===== src/rtl/multicycle_controller_pkg.sv =====
// Shared definitions for the multicycle MIPS controller: opcodes, state encoding, mux codes.
// MULTICYCLE_JUMP_EN adds the JUMP state to the encoding.
package multicycle_controller_pkg;

  localparam logic [5:0] OP_RTYPE = 6'b000000;
  localparam logic [5:0] OP_LW    = 6'b100011;
  localparam logic [5:0] OP_SW    = 6'b101011;
  localparam logic [5:0] OP_BEQ   = 6'b000100;
  localparam logic [5:0] OP_ADDI  = 6'b001000;
  localparam logic [5:0] OP_J     = 6'b000010;

  localparam logic [1:0] ALU_ADD   = 2'b00;
  localparam logic [1:0] ALU_SUB   = 2'b01;
  localparam logic [1:0] ALU_FUNCT = 2'b10;

  localparam logic [1:0] SRCB_REG    = 2'b00;
  localparam logic [1:0] SRCB_FOUR   = 2'b01;
  localparam logic [1:0] SRCB_IMM    = 2'b10;
  localparam logic [1:0] SRCB_IMM_SH = 2'b11;

  localparam logic [1:0] PCSRC_ALU    = 2'b00;
  localparam logic [1:0] PCSRC_ALUOUT = 2'b01;
  localparam logic [1:0] PCSRC_JUMP   = 2'b10;

  typedef enum logic [3:0] {
    S_FETCH    = 4'd0,
    S_DECODE   = 4'd1,
    S_MEMADR   = 4'd2,
    S_MEMREAD  = 4'd3,
    S_MEMWB    = 4'd4,
    S_MEMWRITE = 4'd5,
    S_EXECUTE  = 4'd6,
    S_ALUWB    = 4'd7,
    S_BRANCH   = 4'd8,
    S_ADDIEXEC = 4'd9,
    S_ADDIWB   = 4'd10
`ifdef MULTICYCLE_JUMP_EN
    , S_JUMP   = 4'd11
`endif
  } state_e;

  function automatic logic is_wait_state(input state_e s);
    return (s == S_FETCH) || (s == S_MEMREAD) || (s == S_MEMWRITE);
  endfunction

endpackage


===== src/rtl/mem_wait_timer.sv =====
// Bus watchdog: counts consecutive waiting cycles without mem_ready and strobes on the TIMEOUT-th.
module mem_wait_timer
  import multicycle_controller_pkg::*;
#(
  parameter int TIMEOUT = 15
) (
  input  logic clk,
  input  logic rst_n,
  input  logic wait_i,
  input  logic ready_i,
  output logic timeout_o
);

  localparam int CNT_W = (TIMEOUT < 2) ? 1 : $clog2(TIMEOUT + 1);

  logic [CNT_W-1:0] count_q;
  logic [CNT_W-1:0] count_d;

  // Anything other than a continuing unsatisfied wait leaves the counter at zero,
  // so every wait state is entered with a cleared count.
  always_comb begin
    timeout_o = wait_i & ~ready_i & (count_q == CNT_W'(TIMEOUT - 1));
    if (wait_i && !ready_i && !timeout_o) begin
      count_d = count_q + CNT_W'(1);
    end else begin
      count_d = '0;
    end
  end

  always_ff @(posedge clk or negedge rst_n) begin
    if (!rst_n) begin
      count_q <= '0;
    end else begin
      count_q <= count_d;
    end
  end

endmodule


===== src/rtl/multicycle_controller.sv =====
// Multicycle MIPS control FSM with memory wait states, bus watchdog and illegal-opcode pulse.
// Define MULTICYCLE_JUMP_EN to support the j instruction; otherwise j is reported illegal.
module multicycle_controller
  import multicycle_controller_pkg::*;
#(
  parameter int OPCODE_W = 6,
  parameter int TIMEOUT  = 15
) (
  input  logic                clk,
  input  logic                rst_n,
  input  logic [OPCODE_W-1:0] opcode,
  input  logic                zero,
  input  logic                mem_ready,
  output logic                pc_en,
  output logic                iord,
  output logic                ir_write,
  output logic                mem_write,
  output logic                reg_dst,
  output logic                mem_to_reg,
  output logic                reg_write,
  output logic                ALU_src_A,
  output logic [1:0]          ALU_src_B,
  output logic [1:0]          ALU_op,
  output logic [1:0]          pc_src,
  output logic                illegal_op,
  output logic                bus_error
);

  state_e state_q, state_d, decode_tgt;
  logic   decode_legal, timeout;
  logic   pc_write_s, branch_s, iord_s, ir_write_s, mem_write_s, reg_dst_s;
  logic   mem_to_reg_s, reg_write_s, src_a_s, illegal_s;
  logic [1:0] src_b_s, alu_op_s, pc_src_s;

  mem_wait_timer #(.TIMEOUT(TIMEOUT)) u_timer (
    .clk      (clk),
    .rst_n    (rst_n),
    .wait_i   (is_wait_state(state_q)),
    .ready_i  (mem_ready),
    .timeout_o(timeout)
  );

  always_comb begin
    decode_legal = 1'b1;
    case (opcode)
      OP_LW, OP_SW: decode_tgt = S_MEMADR;
      OP_RTYPE:     decode_tgt = S_EXECUTE;
      OP_BEQ:       decode_tgt = S_BRANCH;
      OP_ADDI:      decode_tgt = S_ADDIEXEC;
`ifdef MULTICYCLE_JUMP_EN
      OP_J:         decode_tgt = S_JUMP;
`endif
      default: begin
        decode_tgt   = S_FETCH;
        decode_legal = 1'b0;
      end
    endcase
  end

  // Wait states fall back to FETCH on watchdog expiry; mem_ready always takes precedence.
  always_comb begin
    state_d = state_q;
    case (state_q)
      S_FETCH:    state_d = mem_ready ? S_DECODE : S_FETCH;
      S_DECODE:   state_d = decode_tgt;
      S_MEMADR:   state_d = (opcode == OP_SW) ? S_MEMWRITE : S_MEMREAD;
      S_MEMREAD: begin
        if (mem_ready)    state_d = S_MEMWB;
        else if (timeout) state_d = S_FETCH;
        else              state_d = S_MEMREAD;
      end
      S_MEMWB:    state_d = S_FETCH;
      S_MEMWRITE: state_d = (mem_ready || timeout) ? S_FETCH : S_MEMWRITE;
      S_EXECUTE:  state_d = S_ALUWB;
      S_ALUWB:    state_d = S_FETCH;
      S_BRANCH:   state_d = S_FETCH;
      S_ADDIEXEC: state_d = S_ADDIWB;
      S_ADDIWB:   state_d = S_FETCH;
      default:    state_d = S_FETCH;
    endcase
  end

  always_ff @(posedge clk or negedge rst_n) begin
    if (!rst_n) begin
      state_q <= S_FETCH;
    end else begin
      state_q <= state_d;
    end
  end

  always_comb begin
    pc_write_s   = 1'b0;
    branch_s     = 1'b0;
    iord_s       = 1'b0;
    ir_write_s   = 1'b0;
    mem_write_s  = 1'b0;
    reg_dst_s    = 1'b0;
    mem_to_reg_s = 1'b0;
    reg_write_s  = 1'b0;
    src_a_s      = 1'b0;
    src_b_s      = SRCB_REG;
    alu_op_s     = ALU_ADD;
    pc_src_s     = PCSRC_ALU;
    illegal_s    = 1'b0;
    case (state_q)
      S_FETCH: begin
        src_b_s    = SRCB_FOUR;
        ir_write_s = mem_ready;
        pc_write_s = mem_ready;
      end
      S_DECODE: begin
        src_b_s   = SRCB_IMM_SH;
        illegal_s = ~decode_legal;
      end
      S_MEMADR, S_ADDIEXEC: begin
        src_a_s = 1'b1;
        src_b_s = SRCB_IMM;
      end
      S_MEMREAD: iord_s = 1'b1;
      S_MEMWB: begin
        mem_to_reg_s = 1'b1;
        reg_write_s  = 1'b1;
      end
      S_MEMWRITE: begin
        iord_s      = 1'b1;
        mem_write_s = ~timeout;
      end
      S_EXECUTE: begin
        src_a_s  = 1'b1;
        alu_op_s = ALU_FUNCT;
      end
      S_ALUWB: begin
        reg_dst_s   = 1'b1;
        reg_write_s = 1'b1;
      end
      S_BRANCH: begin
        src_a_s  = 1'b1;
        alu_op_s = ALU_SUB;
        pc_src_s = PCSRC_ALUOUT;
        branch_s = 1'b1;
      end
      S_ADDIWB: reg_write_s = 1'b1;
`ifdef MULTICYCLE_JUMP_EN
      S_JUMP: begin
        pc_src_s   = PCSRC_JUMP;
        pc_write_s = 1'b1;
      end
`endif
      default: begin
        pc_write_s = 1'b0;
      end
    endcase
  end

  // Outputs are forced low for as long as rst_n is held, independent of the clock.
  assign pc_en      = rst_n & (pc_write_s | (branch_s & zero));
  assign iord       = rst_n & iord_s;
  assign ir_write   = rst_n & ir_write_s;
  assign mem_write  = rst_n & mem_write_s;
  assign reg_dst    = rst_n & reg_dst_s;
  assign mem_to_reg = rst_n & mem_to_reg_s;
  assign reg_write  = rst_n & reg_write_s;
  assign ALU_src_A  = rst_n & src_a_s;
  assign ALU_src_B  = {2{rst_n}} & src_b_s;
  assign ALU_op     = {2{rst_n}} & alu_op_s;
  assign pc_src     = {2{rst_n}} & pc_src_s;
  assign illegal_op = rst_n & illegal_s;
  assign bus_error  = rst_n & timeout;

endmodule


===== config.mk =====
export PLATFORM = ihp-sg13g2
export DESIGN_NAME = multicycle_controller
export DESIGN_NICKNAME = d
export VERILOG_FILES = /design/src/rtl/multicycle_controller_pkg.sv /design/src/rtl/mem_wait_timer.sv /design/src/rtl/multicycle_controller.sv
export SDC_FILE = /design/constraint.sdc
export NUM_CORES = 1
export LEC_CHECK = 0
export ABC_AREA = 0
export BUFFER_PORTS_ARGS = -buffer_cell sg13g2_buf_4
export CAP_MARGIN = 20
export CORE_AREA = 24 24 87 90
export CTS_CLUSTER_DIAMETER = 150
export DETAILED_ROUTE_END_ITERATION = 10
export DIE_AREA = 0 0 111 114
export HOLD_SLACK_MARGIN = 0.02
export SLEW_MARGIN = 20
export SYNTH_ARGS = -nofsm -noshare
export SYNTH_HDL_FRONTEND = slang
export SYNTH_SLANG_ARGS = --single-unit

===== constraint.sdc =====
create_clock -name clk -period 1.8 [get_ports clk]
set_clock_uncertainty 0.05 [all_clocks]
set_input_delay 0.36 -clock clk [delete_from_list [all_inputs] [get_ports clk]]
set_output_delay 0.36 -clock clk [all_outputs]
set_load 0.05 [all_outputs]

==> flow_metrics.py, run 1 <==
metrics = {
    "run_status": {
        "status": "complete, no violations",
    },
    "worst_setup_path": {
        "reg2regPathDepth": 5,
        "worstSetupPathType": "reg2out",
        "timing.rr.end": "u_timer.count_q[3]",
        "reg2reg_slack_ps": 730,
        "slowest_delay_ps": 220,
        "path_delay_family": "buffers and inverters",
        "cp_slowest_cell": "dfrbpq_1",
        "start_kind": "flop",
        "required_ps": 1390,
        "crit_arrival_ps": 1170,
        "end_kind": "output port",
        "timing.rr.start": "state_q[2]",
        "path_max_fanout": 6,
        "path_buf_inv": 2,
        "crit_path_cell_trace": "buf_1, xor2_1, mux2_2, nor2_1, nor3_1, buf_4",
    },
    "pwr": {
        "swShare_pct": 38.41,
        "seqPwrFrac_pct": 42.4,
        "clockPowerShare_pct": 7.9,
        "p_int_mw": 0.5161,
        "combPwrFrac_pct": 49.7,
        "switchingPower_mw": 0.3220,
        "power.density_nw_per_um2": 502.2,
        "leakage_nw": 144.7,
        "vdd_drop_max_mv": 4.129,
    },
    "yosys": {
        "synth_compound_area_share_pct": 15.13,
        "synth_comb_area_leader": "simple AND/OR/NAND/NOR gates",
        "synthesis.area_sq_um": 1343,
        "post_synth_num_cell_types": 30,
        "ys_seq_elements": 8,
        "synth_area_per_cell_sq_um": 13.04,
        "synth_area_leaders": "dfrbpq_1 29%, nor2_1 5.4%, nor3_1 5.4%, and3_1 4.7%, o21ai_1 4.7%",
        "yosysWarningCount": 1,
        "netlist.area_leader.share_pct": 29.19,
        "synth.yosys.seq_area_share_pct": 29.19,
        "mappedNetlistNets": 113,
        "synthXorXnorAreaFrac_pct": 3.244,
        "synth_cells": 103,
        "yosys.area_share.simple_pct": 39.06,
        "yosys.area.top_type": "dfrbpq_1",
        "synthMuxAreaShare_pct": 2.838,
    },
    "finish": {
        "layoutNonFillerInstCount": 129,
        "num-fill-cells": 230,
        "final-seq-area_sq_um": 391.9,
        "multi_input_area_sq_um": 809.2,
        "drive_gt1_share_pct": 25.58,
        "final_nets": 141,
        "antennaDiodeCount": 0,
        "area_growth_pct": 24.32,
        "utilization_pct": 43.89,
        "final_area_sq_um": 1669,
    },
    "place": {
        "gp_congestion": 0.5206,
        "io_buffers": 24,
        "dpl.hpwl_mm": 2.581,
        "dp_cells": 126,
        "place_area_sq_um": 1642,
        "pre_cts_slack_ps": 360.0,
    },
    "die": {
        "fp.coreArea_sq_um": 3803,
        "row_count": 16,
        "die-area_sq_um": 12650,
        "die_h_um": 114,
        "n_tap_cell": 0,
        "io_pins": 26,
        "die_x_um": 111,
        "start_util_pct": 35.31,
    },
    "drt": {
        "drt-initial-drc-count": 43,
        "drc": 0,
        "dr.pass1.iters": 4,
        "wire_per_inst_um": 23.24,
        "ant_nets": 0,
        "vias_per_cell": 5.876,
        "routed_wl_mm": 2.998,
        "vias": 758,
    },
    "cts": {
        "clock_latency_ps": 150,
        "cts_max_path_buffers": 2,
        "cts.root.buffer_cell": "buf_2",
        "cts_tree": "built",
        "cts_max_level": 1,
        "cts_sinks": 8,
        "postCtsSetupRepairBufs": 0,
        "cts_resized": 0,
        "cts_buffers": 3,
        "cts.clk_slew.worst_paths_ps": 40,
        "postCtsHoldBufs": 0,
    },
    "sta": {
        "maxSlewViolCount": 0,
        "relSlewSlack_pct": 91.81,
        "drv_fanout": 0,
        "tightest_slew_ps": 205.3,
        "finalSetupViolations": 0,
        "timing.fmax_mhz": 634.9,
        "min_period_over_period_pct": 87.51,
        "fin_setup_tns_ps": 0,
        "rsz0062_at_grt": "no",
        "final.min_clock_period_ps": 1575,
        "finalHoldViolations": 0,
        "worst_slack_ps": 224.9,
    },
    "global_route": {
        "grt_usage_pct": 3.418,
        "grt_pass1_vias": 783,
        "grt_pass1_wl_mm": 4.744,
        "grt-ovfl-total": 0,
        "antenna_found_initial": 0,
        "grt_max_degree": 9,
    },
    "worst_hold_path": {
        "min_path_cells": 1,
        "hold_end": "u_timer.count_q[0]",
        "hold_start": "u_timer.count_q[0]",
        "hold_path_class": "reg2reg",
    },
    "flow_run": {
        "cap_violations": 0,
    },
}
==> power by group through the flow <==
| stage | clock network, mW | logic [mW] | registers (mW) |
|---|---|---|---|
| detailed placement | 0 | 0.416 | 0.359 |
| floorplan | 0 | 0.348 | 0.331 |
| global placement | 0 | 0.415 | 0.359 |
| global route | 0.0784 | 0.445 | 0.364 |
| finish | 0.0663 | 0.417 | 0.355 |
| CTS | 0.0688 | 0.416 | 0.357 |
==> worst max path at each step <==
stage	start	end	slack [ps]	cells past startpoint
6_report	state_q[2]	mem_write	220	6
5_1_grt	state_q[1]	pc_en	90	6
2_1_floorplan	rst_n	pc_en	60	3
3_5_place_dp	mem_ready	bus_error	360	5
4_1_cts	state_q[2]	mem_write	220	6
3_3_place_gp	mem_ready	bus_error	390	5
==> kinds of logic after synthesis <==
kind of cell,Yosys count
compound gates,20
xor+xnor,3
buf+inv,15
flops,8
mux,2
other cells,1
simple gates,54
==> worst register-to-register path, delay by kind of cell, from the launching register on <==
kind | cells | stage delay (ps)
AOI/OAI and AO/OA | 1 | 80
xor gates and xnor gates | 1 | 100
buffers and inverters | 1 | 170
DFF | 1 | 220
muxes | 1 | 170
and+or+nand+nor | 1 | 150
==> cells in the final DEF, fill, tap and decap left out, types with 5 or more instances in the layout <==
| cell | n |
|---|---|
| nor3_1 | 8 |
| dfrbpq_1 | 8 |
| o21ai_1 | 7 |
| buf_4 | 24 |
| nor2_1 | 10 |
| buf_1 | 5 |
| and3_1 | 5 |
| nand2_1 | 6 |
| a21oi_1 | 5 |
| inv_1 | 9 |
==> metrics by stage <==
stage                     hold slack [ps]  total power, mW
after floorplan                     257.3           0.6794
after global placement              284.2           0.7739
after detailed placement            286.3           0.7750
after CTS                           301.7           0.8417
after global routing                323.0           0.8875
final                               300.0           0.8383
==> flip-flops by register name, indices dropped and copies added (netlist names) <==
name	flops
u_timer.count_q	4
state_q	4
==> synthesized netlist by cell type <==
cell       n
nor2_1    10
inv_1      9
dfrbpq_1   8
nor3_1     8
o21ai_1    7
nand2_1    6
a21oi_1    5
and3_1     5
a21o_1     4
a22oi_1    4
nand2b_1   4
nand3_1    4
nor2b_1    3
nor4_1     3
xor2_1     3
buf_1      2
buf_8      2
nand2b_2   2
nand3b_1   2
or2_1      2
buf_2      1
buf_4      1
mux2_1     1
mux2_2     1
nand4_1    1
nor2_2     1
nor3_2     1
or3_2      1
or4_1      1
tielo      1
==> layer usage <==
layer	wire, um	up-vias	track usage [%]	share of wire, %
Metal4	42	0	0	1.4
Metal1	-	411	-	-
Metal3	1499	10	5.996	50
Metal5	0	-	0	0
Metal2	1456	337	7.906	49
==> final cells by class <==
type,count,area share [%]
Multi-Input combinational cell,79,48.48
Sequential cell,8,23.48
Timing Repair Buffer,29,23.04
Inverter,9,2.935
Clock buffer,3,1.630
Tie cell,1,0.4348
No activity file was read; power rests on OpenSTA's default activity.
==> run 2: changes to the inputs <==
--- a/config.mk
+++ b/config.mk
@@ -7,10 +7,10 @@
 export LEC_CHECK = 0
 export ABC_AREA = 0
-export BUFFER_PORTS_ARGS = -buffer_cell sg13g2_buf_4
+export BUFFER_PORTS_ARGS = -buffer_cell sg13g2_buf_1
 export CAP_MARGIN = 20
-export CORE_AREA = 24 24 87 90
+export CORE_AREA = 18 18 81 84
 export CTS_CLUSTER_DIAMETER = 150
 export DETAILED_ROUTE_END_ITERATION = 10
-export DIE_AREA = 0 0 111 114
+export DIE_AREA = 0 0 99 102
 export HOLD_SLACK_MARGIN = 0.02
 export SLEW_MARGIN = 20
--- a/constraint.sdc
+++ b/constraint.sdc
@@ -3,3 +3,3 @@
 set_input_delay 0.36 -clock clk [delete_from_list [all_inputs] [get_ports clk]]
 set_output_delay 0.36 -clock clk [all_outputs]
-set_load 0.05 [all_outputs]
+set_load 0.01 [all_outputs]
==> run 2 against run 1 <==
Via count rose by 1.1%. Worst hold slack improved by 2.2 ps. Wire length fell by 7.6%. Maximum frequency increased by 5.2%. Worst setup slack gained 78 ps. Final cell count stayed put. Power shrank 12%. Design area decreased by 10%. First-iteration DRC count shrank 30%. Clock power increased by 1%. Critical endpoint is now bus_error.
==> flow_metrics.py, run 2 (synthesis gave the netlist of run 1 again) <==
metrics = {
    "cts": {
        "postCtsHoldBufs": 0,
        "cts_tree": "built",
        "cts.root.buffer_cell": "buf_2",
        "cts_buffers": 3,
        "cts_max_level": 1,
        "cts_resized": 0,
        "clock_latency_ps": 150,
        "cts_sinks": 8,
        "cts.clk_slew.worst_paths_ps": 40,
        "postCtsSetupRepairBufs": 0,
        "cts_max_path_buffers": 2,
    },
    "place": {
        "place_area_sq_um": 1468,
        "dpl.hpwl_mm": 2.310,
        "io_buffers": 24,
        "gp_congestion": 0.5535,
    },
    "sta": {
        "timing.fmax_mhz": 667.8,
        "tightest_slew_ps": 214.3,
        "rsz0062_at_grt": "no",
        "drv_fanout": 0,
        "finalHoldViolations": 0,
        "min_period_over_period_pct": 83.19,
        "final.min_clock_period_ps": 1497,
        "relSlewSlack_pct": 91.45,
        "fin_setup_tns_ps": 0,
        "maxSlewViolCount": 0,
        "finalSetupViolations": 0,
    },
    "worst_setup_path": {
        "slowest_delay_ps": 220,
        "end_kind": "output port",
        "timing.rr.end": "state_q[2]",
        "path_max_fanout": 6,
        "required_ps": 1390,
        "crit_top_cell": "buf_1",
        "timing.rr.start": "state_q[3]",
        "cp_slowest_cell": "dfrbpq_1",
        "crit_arrival_ps": 1090,
        "worstSetupPathType": "reg2out",
        "start_kind": "flop",
        "reg2reg_slack_ps": 690,
        "reg2regPathDepth": 5,
        "crit_path_cell_trace": "buf_1, nor2_2, nand3b_1, nor3_1, buf_1",
    },
    "drt": {
        "wire_per_inst_um": 21.47,
        "ant_nets": 0,
        "dr.pass1.iters": 4,
        "drc": 0,
        "vias_per_cell": 5.938,
        "routed_wl_mm": 2.770,
        "vias": 766,
        "drt-initial-drc-count": 30,
    },
    "run_status": {
        "status": "complete, no violations",
    },
    "worst_hold_path": {
        "hold_start": "u_timer.count_q[0]",
        "min_path_cells": 1,
        "hold_end": "u_timer.count_q[0]",
        "hold_path_class": "reg2reg",
    },
    "global_route": {
        "grt-ovfl-total": 0,
        "grt_max_degree": 9,
        "grt_usage_pct": 3.869,
        "antenna_found_initial": 0,
        "grt_pass1_wl_mm": 4.392,
        "grt_pass1_vias": 762,
    },
    "finish": {
        "mostFrequentLayoutCells": "29 x buf_1, 10 x nor2_1, 9 x inv_1",
        "final_area_sq_um": 1495,
        "num-fill-cells": 281,
        "area_growth_pct": 11.35,
        "reg_top3": "state_q: 4 flops, u_timer.count_q: 4 flops",
        "antennaDiodeCount": 0,
        "final_common_cell": "buf_1",
        "drive_gt1_share_pct": 6.977,
        "final_nets": 141,
    },
    "pwr": {
        "clockPowerShare_pct": 9.1,
        "p_int_mw": 0.4801,
        "combPwrFrac_pct": 42.9,
        "power.total_mw": 0.7337,
        "switchingPower_mw": 0.2535,
        "vdd_drop_max_mv": 2.037,
        "leakage_nw": 157.3,
        "seqPwrFrac_pct": 48.0,
        "power.density_nw_per_um2": 490.7,
        "swShare_pct": 34.55,
    },
    "die": {
        "n_tap_cell": 0,
        "start_util_pct": 33.48,
        "die-area_sq_um": 10100,
        "fp.coreArea_sq_um": 4010,
        "die_x_um": 99,
        "io_pins": 26,
        "die_h_um": 102,
        "row_count": 17,
    },
    "flow_run": {
        "cap_violations": 0,
    },
}
-- run 2: layout make-up --
cell class	count	area [sq um]	share of cell area, %
inverter	9	48.99	3.277
clock buffer	3	27.22	1.820
tie	1	7.258	0.4854
timing repair buffer	29	210.5	14.08
multi-input combinational	79	809.2	54.13
sequential	8	391.9	26.21
-- run 2: worst max-delay path, delay by kind of cell (launching register included) --
family / cells / cell delay (ps)
simple gates: 3 / 460
buf+inv: 2 / 260
flops: 1 / 220
-- run 2: power groups by stage --
stage	Combinational, mW	Clock (mW)	Sequential, mW
CTS	0.313	0.0697	0.351
finish	0.315	0.0671	0.352
global route	0.342	0.0753	0.359
floorplan	0.280	0	0.331
detailed placement	0.310	0	0.355
global placement	0.307	0	0.356
-- run 2: metrics by stage --
stage | worst slack [ps] | utilization, % | hold slack, ps | cells
after floorplan | 616.2 | - | 257.3 | 103
after global placement | 410.8 | 36.61 | 282.8 | 126
after detailed placement | 360.8 | 36.61 | 282.7 | 126
after CTS | 295.6 | 37.29 | 297.1 | 129
after global routing | 157.7 | 37.29 | 318.7 | 129
final | 302.6 | 37.29 | 302.2 | 129
-- run 2: worst max path at each step --
| stage | startpoint | endpoint | slack [ps] | cells past startpoint |
|---|---|---|---|---|
| 2_1_floorplan | rst_n | pc_en | 620 | 3 |
| 5_1_grt | state_q[3] | mem_write | 160 | 6 |
| 6_report | state_q[3] | bus_error | 300 | 5 |
| 3_3_place_gp | mem_ready | bus_error | 410 | 5 |
| 3_5_place_dp | mem_ready | bus_error | 360 | 5 |
| 4_1_cts | state_q[3] | pc_en | 300 | 5 |
-- run 2: per-layer routing --
layer / global-route usage [%] / up-vias / wire, um
Metal5: 0 / - / 0
Metal4: 0 / 0 / 36
Metal3: 6.652 / 11 / 1358
Metal2: 9.027 / 344 / 1376
Metal1: - / 411 / -
==> run 3: changes to the inputs <==
clock period = 1.2 ns   (was 1.8 ns; I/O delays follow)
==> run 3 against run 2 <==
Power is 74% higher. Combinational power is 99% higher. Clock power is 65% higher. Largest cell class unchanged. Flip-flop and latch count stayed put.
==> flow_metrics.py, run 3 (synthesis gave the netlist of run 1 again) <==
metrics = {
    "cts": {
        "cts_tree": "built",
        "cts_max_path_buffers": 2,
        "cts.clk_slew.worst_paths_ps": 60,
        "postCtsHoldBufs": 0,
        "cts_sinks": 8,
        "cts_buffers": 3,
        "clock_latency_ps": 160,
        "cts_max_level": 1,
        "cts.root.buffer_cell": "buf_2",
    },
    "worst_setup_path": {
        "worstSetupPathType": "reg2out",
        "timing.rr.start": "state_q[2]",
        "crit_path_cell_trace": "nand2b_2, nor3_1, a21o_1, buf_2",
        "path_max_fanout": 5,
        "slowest_delay_ps": 230,
        "cp_slowest_cell": "dfrbpq_2",
        "path_delay_family": "simple AND/OR/NAND/NOR gates",
        "crit_path_start": "state_q[3]",
        "path_buf_inv": 1,
        "end_kind": "output port",
        "start_kind": "flop",
        "crit_arrival_ps": 900,
        "required_ps": 910,
    },
    "sta": {
        "maxSlewViolCount": 0,
        "rsz0062_at_grt": "yes",
        "finalHoldViolations": 0,
        "tightest_slew_ps": 244.7,
        "min_period_over_period_pct": 99.23,
        "drv_fanout": 0,
        "finalSetupViolations": 0,
        "final.min_clock_period_ps": 1191,
        "timing.fmax_mhz": 839.8,
        "relSlewSlack_pct": 90.24,
    },
    "die": {
        "start_util_pct": 33.48,
        "io_pins": 26,
        "die_h_um": 102,
        "fp.coreArea_sq_um": 4010,
        "die-area_sq_um": 10100,
        "row_count": 17,
        "die_x_um": 99,
        "n_tap_cell": 0,
    },
    "drt": {
        "dr.pass1.iters": 5,
        "vias_per_cell": 5.707,
        "ant_nets": 0,
        "vias": 839,
        "drc": 0,
        "drt-initial-drc-count": 66,
        "wire_per_inst_um": 21.52,
        "routed_wl_mm": 3.163,
    },
    "finish": {
        "layoutNonFillerInstCount": 147,
        "final_common_cell": "buf_1",
        "area_growth_pct": 30.81,
        "final_area_sq_um": 1756,
        "reg_top3": "state_q: 4 flops, u_timer.count_q: 4 flops",
        "final_nets": 159,
        "drive_gt1_share_pct": 29.25,
        "antennaDiodeCount": 0,
        "num-fill-cells": 263,
        "mostFrequentLayoutCells": "31 x buf_1, 16 x buf_2, 8 x inv_1",
    },
    "global_route": {
        "grt-ovfl-total": 0,
        "grt_pass1_wl_mm": 4.867,
        "busiest_layer": "Metal2",
        "metal2_usage_pct": 10.01,
        "use_metal4_pct": 0,
        "grt.metal3_usage_pct": 7.432,
        "antenna_found_initial": 0,
        "grt_usage_pct": 4.307,
        "grt_max_degree": 9,
        "grt_pass1_vias": 830,
    },
    "place": {
        "io_buffers": 24,
        "dpl.hpwl_mm": 2.372,
        "gp_congestion": 0.5427,
        "place_area_sq_um": 1506,
        "dp_cells": 131,
    },
    "worst_hold_path": {
        "hold_start": "u_timer.count_q[2]",
        "hold_path_class": "reg2reg",
    },
    "pwr": {
        "power.density_nw_per_um2": 725.0,
        "vdd_drop_max_mv": 3.824,
        "power.total_mw": 1.273,
        "leakage_nw": 147.2,
    },
    "flow_run": {
        "cap_violations": 0,
    },
    "run_status": {
        "status": "complete, no violations",
    },
}
==> run 3: report_power, final <==
group,switching [mW],internal [mW]
sequential,0.0695,0.466
clock,0.0609,0.0495
combinational,0.312,0.316
==> run 3: metal layers <==
layer / wire length (um) / part of all wire [%]
Metal5: 0 / 0
Metal4: 36 / 1.1
Metal2: 1675 / 53
Metal3: 1450 / 46
==> run 3: worst paths after layout <==
path / end / cells past startpoint / slack [ps]
hold reg to reg: u_timer.count_q[3] / 2 / 290
setup / recovery: pc_en / 4 / 9
min in group asynchronous: state_q[0] / 2 / 570
max in group asynchronous: u_timer.count_q[0] / 2 / 500
hold / removal: u_timer.count_q[3] / 2 / 290
setup reg to reg: u_timer.count_q[3] / 5 / 170
==> run 3: area by class of cell <==
cell class / instances / area (sq um) / share of cell area [%]
inverter: 9 / 50.80 / 2.893
tie: 1 / 7.258 / 0.4132
clock buffer: 3 / 27.22 / 1.550
sequential: 8 / 404.6 / 23.04
multi-input combinational: 79 / 861.8 / 49.07
timing repair buffer: 47 / 404.6 / 23.04
==> run 3: metrics by stage <==
| stage | TNS [ps] | setup slack (ps) | utilization (%) | hold WS (ps) |
|---|---|---|---|---|
| 2_1_floorplan | 0 | 160.2 | - | 257.3 |
| 3_3_place_gp | 0 | 73.22 | 37.56 | 284.9 |
| 3_5_place_dp | 0 | 62.62 | 37.56 | 295.3 |
| 4_1_cts | -0.03059 | -0.03059 | 40.77 | 292.5 |
| 5_1_grt | -305.5 | -44.62 | 43.80 | 305.3 |
| 6_report | 0 | 9.190 | 43.80 | 289.2 |
==> run 3: what timing repair did <==
item	in CTS	in global routing
endpoints found under the setup margin	10	9
pin swaps	2	7
resized for setup	17	18
gates cloned	0	0
setup buffers	6	7
==> run 3: worst min-delay path, delay by kind of cell, from the launching register on <==
family / cells / cell delay (ps)
flops: 1 / 210
simple gates: 1 / 50
compound gates: 1 / 50
